`config.mk`:
```
export PLATFORM = ihp-sg13g2
export DESIGN_NAME = apb_master_8bit
export DESIGN_NICKNAME = d
export VERILOG_FILES = /design/src/rtl/apb_master_pkg.sv /design/src/rtl/apb_wait_timer.sv /design/src/rtl/apb_master_8bit.sv
export SDC_FILE = /design/constraint.sdc
export NUM_CORES = 1
export LEC_CHECK = 0
export BUFFER_PORTS_ARGS = -buffer_cell sg13g2_buf_4
export CAP_MARGIN = 20
export CORE_UTILIZATION = 50
export DETAILED_ROUTE_END_ITERATION = 7
export GPL_TIMING_DRIVEN = 0
export MAX_ROUTING_LAYER = Metal4
export PLACE_DENSITY_LB_ADDON = 0.1
export REMOVE_ABC_BUFFERS = 1
export SYNTH_ARGS = -nofsm -noshare
export SYNTH_HDL_FRONTEND = slang
export SYNTH_HIERARCHICAL = 1
export SYNTH_SLANG_ARGS = --single-unit
```
`constraint.sdc`:
```
create_clock -name pclk -period 1.6 [get_ports pclk]
set_input_delay 0.24 -clock pclk [delete_from_list [all_inputs] [get_ports pclk]]
set_output_delay 0.24 -clock pclk [all_outputs]
set_load 0.02 [all_outputs]
```
`src/rtl/apb_master_pkg.sv`:
```
// Shared types and constants for the APB requester and the timer it drives.
package apb_master_pkg;

  typedef enum logic [1:0] {
    ST_IDLE   = 2'd0,
    ST_SETUP  = 2'd1,
    ST_ACCESS = 2'd2,
    ST_RESP   = 2'd3
  } apb_state_e;

  localparam int DEFAULT_DATA_WIDTH = 8;
  localparam int DEFAULT_ADDR_WIDTH = 3;
  localparam int DEFAULT_TIMEOUT    = 15;

  localparam logic [2:0] ADDR_TDR = 3'b010;
  localparam logic [2:0] ADDR_TCR = 3'b011;

endpackage

```
`src/rtl/apb_wait_timer.sv`:
```
// Saturating wait-state counter; flags the ACCESS edge on which the count reaches TIMEOUT.
module apb_wait_timer #(
  parameter int TIMEOUT = 15
) (
  input  logic clk,
  input  logic rst,
  input  logic clr,
  input  logic en,
  output logic expired
);

  // A zero TIMEOUT still needs a 1-bit counter to stay legal; expiry is masked off.
  localparam int CW  = (TIMEOUT > 0) ? $clog2(TIMEOUT + 1) : 1;
  localparam int SAT = (TIMEOUT > 0) ? TIMEOUT : 1;
  localparam logic [CW-1:0] SAT_V  = CW'(SAT);
  localparam logic [CW-1:0] LAST_V = CW'(SAT - 1);

  logic [CW-1:0] count_q;
  logic [CW-1:0] count_d;

  always_comb begin
    count_d = count_q;
    if (clr) begin
      count_d = '0;
    end else if (en && (count_q != SAT_V)) begin
      count_d = count_q + 1'b1;
    end
  end

  always_ff @(posedge clk) begin
    if (rst) begin
      count_q <= '0;
    end else begin
      count_q <= count_d;
    end
  end

  // Expiry is the edge whose increment would land on TIMEOUT.
  assign expired = (TIMEOUT != 0) && en && !clr && (count_q == LAST_V);

endmodule

```
`src/rtl/apb_master_8bit.sv`:
```
// Single-outstanding APB requester: one command in, one SETUP/ACCESS transfer, one response out.
// Handshakes: a beat transfers on a rising edge where valid && ready; valid holds its payload until then.
module apb_master_8bit
  import apb_master_pkg::*;
#(
  parameter int DATA_WIDTH = DEFAULT_DATA_WIDTH,
  parameter int ADDR_WIDTH = DEFAULT_ADDR_WIDTH,
  parameter int TIMEOUT    = DEFAULT_TIMEOUT
) (
  input  logic                  pclk,
  input  logic                  preset,
  input  logic                  cmd_valid,
  output logic                  cmd_ready,
  input  logic                  cmd_write,
  input  logic [ADDR_WIDTH-1:0] cmd_addr,
  input  logic [DATA_WIDTH-1:0] cmd_wdata,
  output logic                  rsp_valid,
  input  logic                  rsp_ready,
  output logic [DATA_WIDTH-1:0] rsp_rdata,
  output logic                  rsp_err,
  output logic                  rsp_timeout,
  output logic                  psel,
  output logic                  penable,
  output logic                  pwrite,
  output logic [ADDR_WIDTH-1:0] paddr,
  output logic [DATA_WIDTH-1:0] pwdata,
  input  logic [DATA_WIDTH-1:0] prdata,
  input  logic                  pready,
  input  logic                  pslverr,
  output logic                  busy,
  output logic [1:0]            state_dbg
);

  apb_state_e            state_q, state_d;
  logic                  pwrite_q, pwrite_d;
  logic [ADDR_WIDTH-1:0] paddr_q, paddr_d;
  logic [DATA_WIDTH-1:0] pwdata_q, pwdata_d;
  logic [DATA_WIDTH-1:0] rsp_rdata_q, rsp_rdata_d;
  logic                  rsp_err_q, rsp_err_d;
  logic                  rsp_timeout_q, rsp_timeout_d;

  logic accept;
  logic wait_en;
  logic expired;

  assign cmd_ready = (state_q == ST_IDLE) && !preset;
  assign accept    = cmd_valid && cmd_ready;
  assign wait_en   = (state_q == ST_ACCESS) && !pready;

  apb_wait_timer #(
    .TIMEOUT(TIMEOUT)
  ) u_wait_timer (
    .clk    (pclk),
    .rst    (preset),
    .clr    (accept),
    .en     (wait_en),
    .expired(expired)
  );

  always_comb begin
    state_d       = state_q;
    pwrite_d      = pwrite_q;
    paddr_d       = paddr_q;
    pwdata_d      = pwdata_q;
    rsp_rdata_d   = rsp_rdata_q;
    rsp_err_d     = rsp_err_q;
    rsp_timeout_d = rsp_timeout_q;
    unique case (state_q)
      ST_IDLE: begin
        if (accept) begin
          pwrite_d = cmd_write;
          paddr_d  = cmd_addr;
          pwdata_d = cmd_write ? cmd_wdata : '0;
          state_d  = ST_SETUP;
        end
      end
      ST_SETUP: begin
        state_d = ST_ACCESS;
      end
      ST_ACCESS: begin
        // Completion is checked first so pready wins over a coincident expiry.
        if (pready) begin
          rsp_rdata_d   = pwrite_q ? '0 : prdata;
          rsp_err_d     = pslverr;
          rsp_timeout_d = 1'b0;
          state_d       = ST_RESP;
        end else if (expired) begin
          rsp_rdata_d   = '0;
          rsp_err_d     = 1'b1;
          rsp_timeout_d = 1'b1;
          state_d       = ST_RESP;
        end
      end
      ST_RESP: begin
        if (rsp_ready) begin
          state_d = ST_IDLE;
        end
      end
      default: state_d = ST_IDLE;
    endcase
  end

  always_ff @(posedge pclk) begin
    if (preset) begin
      state_q       <= ST_IDLE;
      pwrite_q      <= 1'b0;
      paddr_q       <= '0;
      pwdata_q      <= '0;
      rsp_rdata_q   <= '0;
      rsp_err_q     <= 1'b0;
      rsp_timeout_q <= 1'b0;
    end else begin
      state_q       <= state_d;
      pwrite_q      <= pwrite_d;
      paddr_q       <= paddr_d;
      pwdata_q      <= pwdata_d;
      rsp_rdata_q   <= rsp_rdata_d;
      rsp_err_q     <= rsp_err_d;
      rsp_timeout_q <= rsp_timeout_d;
    end
  end

  assign psel        = (state_q == ST_SETUP) || (state_q == ST_ACCESS);
  assign penable     = (state_q == ST_ACCESS);
  assign rsp_valid   = (state_q == ST_RESP);
  assign busy        = (state_q != ST_IDLE);
  assign pwrite      = pwrite_q;
  assign paddr       = paddr_q;
  assign pwdata      = pwdata_q;
  assign rsp_rdata   = rsp_rdata_q;
  assign rsp_err     = rsp_err_q;
  assign rsp_timeout = rsp_timeout_q;
  assign state_dbg   = state_q;

endmodule

```
**After elaboration in Yosys (flattened, before gate mapping)**

Cells that the tools add are included.

- Output and inout port bits: 29
- Register bits: 28
- Word-level logic and storage cells: 46

- Multiplexer cells: 12
- Add/subtract/negate cells: 1
- Reduce and logical (&&, ||, !) cells: 17
- Equal/unequal tests: 8

Operators with widths:

| cell | number |
|---|---|
| $mux W8 | 4 |
| $mux W2 | 4 |
| $pmux W2 S4 | 1 |
| $logic_and A1 B1 Y1 | 6 |
| $add A4 B1 Y4 const B | 1 |
| $eq A2 B2 Y1 const B | 2 |
| $eq A4 B4 Y1 const B | 1 |
| $ne A2 B1 Y1 const B | 2 |
| $ne A4 B4 Y1 const B | 1 |
| $reduce_and A2 Y1 | 2 |
| $reduce_bool A2 Y1 | 2 |
| $logic_not A1 Y1 | 3 |
| $mux W1 | 3 |
| $ne A3 B1 Y1 const B | 1 |
| $reduce_and A3 Y1 | 1 |
| $eq A2 B1 Y1 const B | 1 |
| $logic_not A2 Y1 | 1 |
| $reduce_or A2 Y1 | 1 |
| $logic_or A1 B1 Y1 | 1 |

**Longest topological paths before layout**

Gate-level depths: netlist of run 1.

- Depth after elaboration: 9
- Depth in mapped cells: 9
- Gate-level depth less buffers: 7

**Cells and area by module**

The synthesis of run 1 kept the hierarchy.

By module, submodules not included:

| module | seq. area each (um^2) | area an instance (um^2) | times used | cells each |
|---|---|---|---|---|
| apb_master_8bit | 1175.7 | 2204.5 | 1 | 120 |
| apb_wait_timer | 196.0 | 384.7 | 1 | 24 |

**Least setup slack after synthesis of run 1**

OpenSTA, ideal clock, no wires.

- Path type: reg-to-reg
- Start: reg state_q[1], in the netlist state_dbg[1]
- End: reg rsp_err_q, in the netlist rsp_err
- Stages on the path, launching flop included: 8
- Arrival: 1372 ps
- Required time: 1462 ps
- Clock period less this slack: 1510 ps
- Setup slack: 90 ps
- Cell sequence: dfrbpq_1 nor2b_1 nor2b_1 inv_1 nor4_2 o21ai_1 buf_2 a221oi_1

- Elaborated cells on any way between the ends: 10
- Those cells by class: 1 x eq/ne; 9 x reduce/logical

RTL lines:

| element | RTL line | text |
|---|---|---|
| from (decl) | apb_master_8bit.sv:34 | `apb_state_e state_q, state_d;` |
| from (signal assigned) | apb_master_8bit.sv:113 | `state_q <= state_d;` |
| $eq A2 B2 Y1 | n/a |  |
| net penable | apb_master_8bit.sv:23 | `output logic penable,` |
| $logic_and A1 B1 Y1 | apb_master_8bit.sv:48 | `assign wait_en = (state_q == ST_ACCESS) && !pready;` |
| net wait_en | apb_master_8bit.sv:43 | `logic wait_en;` |
| $logic_and A1 B1 Y1 (2 in a row) | apb_wait_timer.sv:39 | `assign expired = (TIMEOUT != 0) && en && !clr && (count_q == LAST_V);` |
| net expired | apb_master_8bit.sv:44 | `logic expired;` |
| $reduce_bool A2 Y1 (no source line) | n/a |  |
| $reduce_and A2 Y1 (no source line) | n/a |  |
| to (signal assigned) | apb_master_8bit.sv:118 | `rsp_err_q <= rsp_err_d;` |
| to (decl) | apb_master_8bit.sv:39 | `logic rsp_err_q, rsp_err_d;` |

The timed path passes the listed nets, and every way through them passes these cells.
A chain may end at the register's enable or synchronous reset.

**Worst setup path after layout of run 1**

- Start: reg state_q[1], in the netlist state_dbg[1]
- End: reg rsp_rdata_q[1], in the netlist rsp_rdata[1]

- Longest elaborated chain between the ends: 8
- Elaborated cells on any way between the ends: 10
- Those cells by class: 1 x eq/ne; 9 x reduce/logical

RTL lines:

| element | RTL line | text |
|---|---|---|
| $logic_not A2 Y1 | apb_master_8bit.sv:46 | `assign cmd_ready = (state_q == ST_IDLE) && !preset;` |
| $logic_and A1 B1 Y1 | apb_master_8bit.sv:46 |  |
| $logic_and A1 B1 Y1 | apb_master_8bit.sv:47 | `assign accept = cmd_valid && cmd_ready;` |
| $logic_not A1 Y1 | apb_wait_timer.sv:39 |  |
| $logic_and A1 B1 Y1 (*) (2 in a row) | apb_wait_timer.sv:39 |  |
| net expired | apb_master_8bit.sv:44 |  |
| $reduce_bool A2 Y1 (no source line) (*) | n/a |  |
| $reduce_and A2 Y1 (no source line) (*) | n/a |  |
| to (signal assigned) | apb_master_8bit.sv:117 | `rsp_rdata_q <= rsp_rdata_d;` |
| to (decl) | apb_master_8bit.sv:38 | `logic [DATA_WIDTH-1:0] rsp_rdata_q, rsp_rdata_d;` |

Mark *: on every way through the listed nets, which the timed path passes. The rest lies on a longest branch.

==> results of run 1 <==
-- final cells by class --
type	instances	area, um2	share of cell area (%)
timing repair buffer	66	882	24.5
multi-input combinational	92	998	27.7
tie	28	203	5.65
clock buffer	5	72.6	2.02
inverter	13	70.8	1.97
sequential	28	1370	38.2
-- placed cells by master, fill, tap and decap left out --
master    count
nand3_1       3
o21ai_1      13
buf_1         9
nor3_2        1
nor3_1       10
and2_1        5
mux2_1       12
buf_2         2
buf_4        60
inv_1        13
xor2_1        1
nand2b_1     10
nand4_1       8
nor2_2        1
or2_1         2
nor2b_1      15
nand2_1       1
a221oi_1      1
a21oi_1       4
and2_2        1
nor4_1        1
dfrbpq_1     27
nand2_2       1
nor2b_2       1
nor4_2        1
dfrbpq_2      1
tiehi        28
-- routing by layer --
metal   vias up  GRT usage (%)  routed length [um]
Metal1      655              -                   -
Metal2      500           16.8                2850
Metal3       10           9.64                2100
Metal4        0              0                  52
Metal5        -              -                   0
-- repair_timing --
item | 4_1_cts | 5_1_grt
setup buffers | 0 | 1
pin swaps | 0 | 1
setup endpoints to repair | 8 | 8
resized for setup | 2 | 4
-- worst max-delay path, cell delays in order, from the launching register on --
cell and delay (ns):
dfrbpq_1 0.24, nor3_2 0.15, buf_2 0.16, and2_1 0.12, buf_2 0.14, nor4_2 0.07, o21ai_1 0.15, buf_4 0.17
mux2_1 0.18
-- kinds of logic (layout without fill, tap and decap cells) --
group / after synthesis / after routing / share of synthesized area (%)
buf+inv: 22 / 84 / 8.06
other cells: 2 / 28 / 0.561
compound gates: 18 / 18 / 6.52
mux: 12 / 12 / 8.41
flops: 28 / 28 / 53.0
xor+xnor: 1 / 1 / 0.561
simple gates: 61 / 61 / 22.9
-- report_power, final --
part           internal [mW]  switching (mW)
Clock                  0.116           0.144
Sequential             0.985          0.0158
Combinational          0.118           0.100
-- through the flow --
step                TNS [ns]  cells  cell area (um2)  utilization (%)  hold slack [ns]
CTS                        0    231             3580             73.6            0.187
global route               0    232             3600             74.0            0.178
global placement       -4.17    215             3420             70.4            0.277
detailed placement     -2.50    226             3500             72.0            0.294
finish                     0    232             3600             74.0            0.191
floorplan              -1.28    161             2640                -            0.285
-- path summary, 6_finish.rpt --
| path | start | to | cells past startpoint |
|---|---|---|---|
| setup / recovery | state_dbg[1] | rsp_rdata[1] | 8 |
| hold / removal | rsp_ready | state_dbg[1] | 2 |
| setup reg to reg | state_dbg[1] | rsp_rdata[1] | 8 |
| hold reg to reg | rsp_timeout | rsp_timeout | 2 |
-- sequential cells by signal, summed over array words and instances (netlist names) --
name                  cells
rsp_rdata                 8
pwrite                    1
paddr                     3
pwdata                    8
rsp_err                   1
rsp_timeout               1
u_wait_timer/count_q      4
state_dbg                 2
==> results.py, run 1 <==
metrics = {
    "hold_path": {
        "hp-class": "primary input to register",
    },
    "floorplanning": {
        "die_area_um2": 11400,
        "taps": 0,
        "rows": 18,
        "coreArea_um2": 4870,
        "dieHeight_um": 107,
        "die_w_um": 107,
        "pin_count": 55,
        "initial_core_util_pct": 53.2,
    },
    "status": {
        "status": "finished clean",
    },
    "yosys": {
        "synth_commonest_cells": "dfrbpq_1, nor2b_1, inv_1, o21ai_1, mux2_1",
        "synth_top_area_share_pct": 53.0,
        "synth_area_leaders": "dfrbpq_1, mux2_1, nor2b_1",
        "yosys.area.top_type": "dfrbpq_1",
        "synth_cells": 144,
        "synth_cell_types": 26,
        "synth-seq-cells": 28,
        "syn_area_per_cell_um2": 18.0,
        "yosysMostFrequentCell": "dfrbpq_1",
        "seq_area_frac_synth_pct": 53.0,
        "synth_area_um2": 2590,
        "synth_warnings": 4,
        "synthFlopType": "dfrbpq_1",
    },
    "timing": {
        "final_max_slew_viol_count": 0,
        "tightest_slew_ns": 0.209,
        "fin_crit_ns": 1.49,
        "drv_fanout": 0,
        "fmax_mhz": 669,
        "hold_violations": 0,
        "slew_headroom_pct": 91.7,
        "fin_crit_sh_pct": 93.4,
        "fin_worst_skew_ns": 0.00227,
        "final.setup.worst_slack_ns": 0.106,
        "rsz0062_at_grt": "false",
        "setup_viol": 0,
    },
    "route": {
        "num_vias": 1165,
        "drc": 0,
        "drt-initial-drc-count": 42,
        "first_pass_iters": 4,
        "wl_per_cell_um": 21.6,
        "viasPerCell": 5.02,
        "routed_wl_um": 5000,
        "ant_nets": 0,
    },
    "grt": {
        "grt_usage_pct": 8.89,
        "grt_first_pass_wirelength_um": 7750,
        "antenna_found_initial": 0,
        "overflow": 0,
        "grt_pass1_vias": 1218,
        "grt_max_degree": 9,
    },
    "cells_and_area": {
        "fin_nets": 260,
        "layout-drive-gt1-share_pct": 29.7,
        "area_delta_synth_final_pct": 39.0,
        "nFillCells": 217,
        "n_antenna_cell": 0,
    },
    "power": {
        "p_leak_nw": 105,
        "power.density_nw_per_um2": 411,
        "power_mw": 1.48,
        "peakVddDrop_uv": 3490,
    },
    "clock_network": {
        "htree_levels": 2,
        "root_buffer": "buf_4",
        "clk_pin_slew_ns": 0.05,
        "clock_latency_ns": 0.20,
        "tritoncts": "built",
        "numCtsBuffers": 5,
        "cts_buffer_depth": 2,
        "clock-sinks": 28,
        "cts_hold_buffers": 0,
    },
    "setup_path": {
        "worstPathArrival_ns": 1.57,
        "path_class": "register to register",
        "endpoint_kind": "register",
        "crit_fanout": 8,
        "start_kind": "register",
        "rrSetupSlack_ns": 0.11,
        "required_ns": 1.68,
    },
    "placement": {
        "dp_hpwl_um": 4110,
        "pre_cts_ws_ns": -0.322,
        "numPortBuffers": 54,
        "gp_congestion": 0.658,
    },
    "job": {
        "drv_cap": 0,
    },
}
Power figures use the tool's default switching activity.
==> inputs of run 2 (changes only) <==
--- a/config.mk
+++ b/config.mk
@@ -9,2 +9,3 @@
 export CAP_MARGIN = 20
+export CORE_MARGIN = 20
 export CORE_UTILIZATION = 50
--- a/constraint.sdc
+++ b/constraint.sdc
@@ -3,2 +3,2 @@
 set_output_delay 0.24 -clock pclk [all_outputs]
-set_load 0.02 [all_outputs]
+set_load 0.05 [all_outputs]
==> results.py, run 2 (synthesis results as in run 1) <==
metrics = {
    "status": {
        "status": "finished clean",
    },
    "setup_path": {
        "worstPathArrival_ns": 1.60,
        "cp_common_cell": "buf_2",
        "critPathSlowestCell": "dfrbpq_1",
        "startpoint": "state_dbg[1]",
        "cpPeakStageDelay_ns": 0.24,
        "required_ns": 1.68,
        "path_class": "register to register",
        "timing.rr.start": "state_dbg[1]",
        "start_kind": "register",
        "cp_cell_sequence": "nor3_2 -> buf_2 -> and2_1 -> buf_2 -> nor4_2 -> o21ai_1 -> buf_4 -> mux2_1",
        "endpoint_kind": "register",
        "cpLargestDelayFamily": "buffers and inverters",
        "path_buf_inv": 3,
        "crit_fanout": 8,
    },
    "route": {
        "num_vias": 1187,
        "routed_wl_um": 5360,
        "wl_per_cell_um": 23.2,
        "drc": 0,
        "first_pass_iters": 4,
        "metal3_length_um": 2110,
        "metal2Wirelength_um": 3190,
        "metal4_wirelength_um": 61,
        "drt-initial-drc-count": 69,
        "viasPerCell": 5.14,
        "ant_nets": 0,
    },
    "clock_network": {
        "clock-sinks": 28,
        "numCtsBuffers": 5,
        "clock_latency_ns": 0.20,
        "htree_levels": 2,
        "clk_pin_slew_ns": 0.05,
        "cts_buffer_depth": 2,
        "cts_hold_buffers": 0,
        "cts_setup_buffers": 0,
        "cts_resized": 3,
        "tritoncts": "built",
        "root_buffer": "buf_4",
    },
    "floorplanning": {
        "dieHeight_um": 112,
        "initial_core_util_pct": 53.2,
        "taps": 0,
        "die_w_um": 112,
        "coreArea_um2": 4870,
        "rows": 18,
        "pin_count": 55,
        "die_area_um2": 12500,
    },
    "grt": {
        "grt_first_pass_wirelength_um": 8270,
        "overflow": 0,
        "antenna_found_initial": 0,
        "grt_max_degree": 9,
        "grt_pass1_vias": 1238,
        "grt_usage_pct": 8.56,
    },
    "cells_and_area": {
        "layout_commonest_cell": "buf_4",
        "fin_nets": 259,
        "n_antenna_cell": 0,
        "layout-drive-gt1-share_pct": 29.9,
        "area_delta_synth_final_pct": 38.8,
        "post-route-cell-area_um2": 3590,
        "final_cell_mix": "buf_4, tiehi, dfrbpq_1",
        "fin_util_pct": 73.8,
    },
    "timing": {
        "timing.hold.ws_ns": 0.187,
        "slew_headroom_pct": 91.0,
        "setup_viol": 0,
        "final_max_slew_viol_count": 0,
        "fin_worst_skew_ns": 0.00371,
        "fmax_mhz": 659,
        "hold_violations": 0,
        "fin_crit_ns": 1.52,
        "tightest_slew_ns": 0.226,
        "final.setup.worst_slack_ns": 0.0835,
        "drv_fanout": 0,
        "rsz0062_at_grt": "false",
        "fin_crit_sh_pct": 94.8,
    },
    "job": {
        "drv_cap": 0,
    },
    "power": {
        "peakVddDrop_uv": 3970,
        "power_mw": 1.53,
        "power.density_nw_per_um2": 425,
        "p_leak_nw": 102,
    },
    "placement": {
        "pre_cts_ws_ns": -0.314,
        "place_area_um2": 3500,
        "gp_congestion": 0.652,
        "numPortBuffers": 54,
        "dp_hpwl_um": 4520,
    },
    "hold_path": {
        "hp-class": "primary input to register",
        "min-delay-start": "rsp_ready",
    },
}
==> run 2: area by class of cell <==
type | count | area [um2]
multi-input cells | 92 | 998
clock buffers | 5 | 72.6
tie cells | 28 | 203
inverters | 13 | 70.8
repair buffers | 65 | 875
fillers | 236 | 1270
flip-flops and latches | 28 | 1370
==> run 2: final timing paths <==
kind,end,slack (ns),cells past startpoint
max reg2reg,rsp_rdata[6],0.08,8
min reg2reg,rsp_timeout,0.31,2
min,state_dbg[1],0.19,2
max,rsp_rdata[6],0.08,8
==> run 2: per-stage QoR <==
stage | instances | setup TNS, ns
6_report | 231 | 0
5_1_grt | 231 | 0
4_1_cts | 231 | 0
3_5_place_dp | 226 | -2.49
3_3_place_gp | 215 | -4.14
2_1_floorplan | 161 | -3.75
==> run 2: metal layers <==
metal | vias to the layer above | global-route usage, % | share of wire (%)
Metal1 | 652 | - | -
Metal2 | 518 | 17.3 | 59
Metal3 | 17 | 8.40 | 39
Metal4 | 0 | 0 | 1.1
Metal5 | - | - | 0
==> run 2: power breakdown <==
group          internal (mW)  total [mW]  switching (mW)
combinational          0.119       0.271           0.152
sequential             0.985        1.00          0.0162
clock                  0.116       0.254           0.139
==> run 2: worst reg2reg max path, stage delays in order (launching register included) <==
cell and delay (ns):
dfrbpq_1 0.24, nor3_2 0.16, buf_2 0.17, and2_1 0.12, buf_2 0.13, nor4_2 0.08, o21ai_1 0.16, buf_4 0.18
mux2_1 0.17
==> inputs of run 3 (changes only) <==
Settings changed: CORE_ASPECT_RATIO from default to 0.5, CORE_MARGIN 20 to 25, CORE_UTILIZATION 50 to 29, GPL_ROUTABILITY_DRIVEN from default to 0.
==> results.py, run 3 (synthesis results as in run 1) <==
metrics = {
    "floorplanning": {
        "taps": 0,
        "die_w_um": 184,
        "initial_core_util_pct": 30.3,
        "dieHeight_um": 117,
        "pin_count": 55,
        "rows": 17,
        "coreArea_um2": 8540,
        "die_area_um2": 21500,
    },
    "power": {
        "p_leak_nw": 333,
        "switching_power_mw": 0.318,
        "p_int_mw": 1.22,
        "clock_power_share_pct": 17.4,
        "power.density_nw_per_um2": 427,
        "power_mw": 1.54,
        "p_sw_share_pct": 20.7,
        "seqPwrFrac_pct": 65.0,
        "comb_power_share_pct": 17.6,
        "peakVddDrop_uv": 2340,
    },
    "timing": {
        "drv_fanout": 0,
        "slew_headroom_pct": 90.6,
        "rsz0062_at_grt": "false",
        "fin_crit_sh_pct": 89.4,
        "fin_crit_ns": 1.43,
        "setup_tns_ns": 0,
        "fin_worst_skew_ns": 0.00440,
        "hold_violations": 0,
        "final_max_slew_viol_count": 0,
        "setup_viol": 0,
        "tightest_slew_ns": 0.236,
        "fmax_mhz": 699,
        "timing.hold.ws_ns": 0.195,
    },
    "placement": {
        "place_area_um2": 3510,
        "dp_hpwl_um": 4630,
        "numPortBuffers": 54,
    },
    "cells_and_area": {
        "fin_nets": 260,
        "layout_commonest_cell": "buf_4",
        "n_antenna_cell": 0,
        "final_cell_mix": "buf_4, dfrbpq_1, tiehi",
        "area_delta_synth_final_pct": 39.2,
        "post-route-cell-area_um2": 3600,
        "fin_util_pct": 42.2,
        "nFillCells": 522,
        "layout-drive-gt1-share_pct": 30.2,
    },
    "grt": {
        "antenna_found_initial": 0,
        "grt_first_pass_wirelength_um": 8690,
        "grt_pass1_vias": 1261,
        "overflow": 0,
        "grt_usage_pct": 5.04,
        "grt_max_degree": 9,
    },
    "route": {
        "routed_wl_um": 5670,
        "wl_per_cell_um": 24.4,
        "viasPerCell": 4.88,
        "drt-initial-drc-count": 47,
        "first_pass_iters": 4,
        "num_vias": 1131,
        "drc": 0,
        "ant_nets": 0,
    },
    "setup_path": {
        "timing.rr.start": "state_dbg[1]",
        "crit_fanout": 8,
        "critPathSlowestCell": "buf_4",
        "cp_cell_sequence": "buf_4 -> buf_1 -> buf_2 -> nor3_2 -> buf_2 -> and2_2 -> nor4_2 -> o21ai_1 -> buf_4 -> mux2_1",
        "path_class": "primary input to register",
        "worstPathArrival_ns": 1.51,
        "r2r_cells": 7,
        "rr_endpoint": "rsp_rdata[0]",
        "cpPeakStageDelay_ns": 0.17,
        "endpoint_kind": "register",
        "required_ns": 1.68,
        "start_kind": "primary input",
        "rrSetupSlack_ns": 0.22,
    },
    "hold_path": {
        "whs_endpoint": "state_dbg[1]",
        "min-delay-start": "rsp_ready",
        "hp-class": "primary input to register",
        "hold_depth": 2,
    },
    "clock_network": {
        "numCtsBuffers": 5,
        "cts_buffer_depth": 2,
        "htree_levels": 2,
        "tritoncts": "built",
        "root_buffer": "buf_4",
        "clock_latency_ns": 0.20,
        "clk_pin_slew_ns": 0.05,
        "clock-sinks": 28,
    },
    "status": {
        "status": "finished clean",
    },
    "job": {
        "drv_cap": 0,
    },
}
==> run 3: changes by cell type in the layout (fill, tap and decap cells not counted), sizes merged <==
cell / previous run / this run
buf: 70 / 71
==> run 3: stage by stage <==
step	setup WS, ns	instances
2_1_floorplan	-0.405	161
3_3_place_gp	-0.656	215
3_5_place_dp	-0.504	227
4_1_cts	0.0110	231
5_1_grt	0.0457	232
6_report	0.170	232
==> run 3: worst max path at each step <==
stage / cells after the start / endpoint / slack, ns / from
2_1_floorplan: 5 / rsp_rdata[0] / -0.41 / state_dbg[0]
3_3_place_gp: 6 / rsp_rdata[2] / -0.66 / preset
6_report: 10 / rsp_rdata[0] / 0.17 / preset
4_1_cts: 10 / rsp_rdata[0] / 0.01 / preset
5_1_grt: 7 / rsp_rdata[0] / 0.05 / state_dbg[1]
3_5_place_dp: 11 / rsp_rdata[0] / -0.50 / preset
==> run 3: final cells by class <==
cell class	count	area (um2)	area share (%)
Inverter	13	70.8	1.96
Tie cell	28	203	5.64
Clock buffer	5	72.6	2.01
Sequential cell	28	1370	38.1
Timing Repair Buffer	66	882	24.5
Multi-Input combinational cell	92	1000	27.8
==> run 3: repair_timing <==
item	4_1_cts	5_1_grt
endpoints found under the setup margin	8	10
hold buffers	0	0
setup buffers	0	1
gates cloned	0	0
resized for setup	4	3
==> run 3: critical path, delay by kind of cell <==
family,cells,cell delay [ns]
AO/OA/AOI/OAI,1,0.13
buffers and inverters,5,0.63
multiplexers,1,0.17
AND/OR/NAND/NOR,3,0.33
==> run 3: routing by layer <==
metal	wire (um)	vias to the layer above	track usage, %
Metal1	-	655	-
Metal2	3340	474	9.40
Metal3	2310	2	5.56
Metal4	9	0	0
Metal5	0	-	-
==> run 3: power groups by stage <==
stage	registers [mW]	logic (mW)	clock network [mW]
after floorplan	1.06	0.0990	0
after global placement	1.01	0.263	0
after detailed placement	1.01	0.271	0
after CTS	0.998	0.273	0.284
after global routing	1.00	0.292	0.310
final	0.999	0.271	0.268
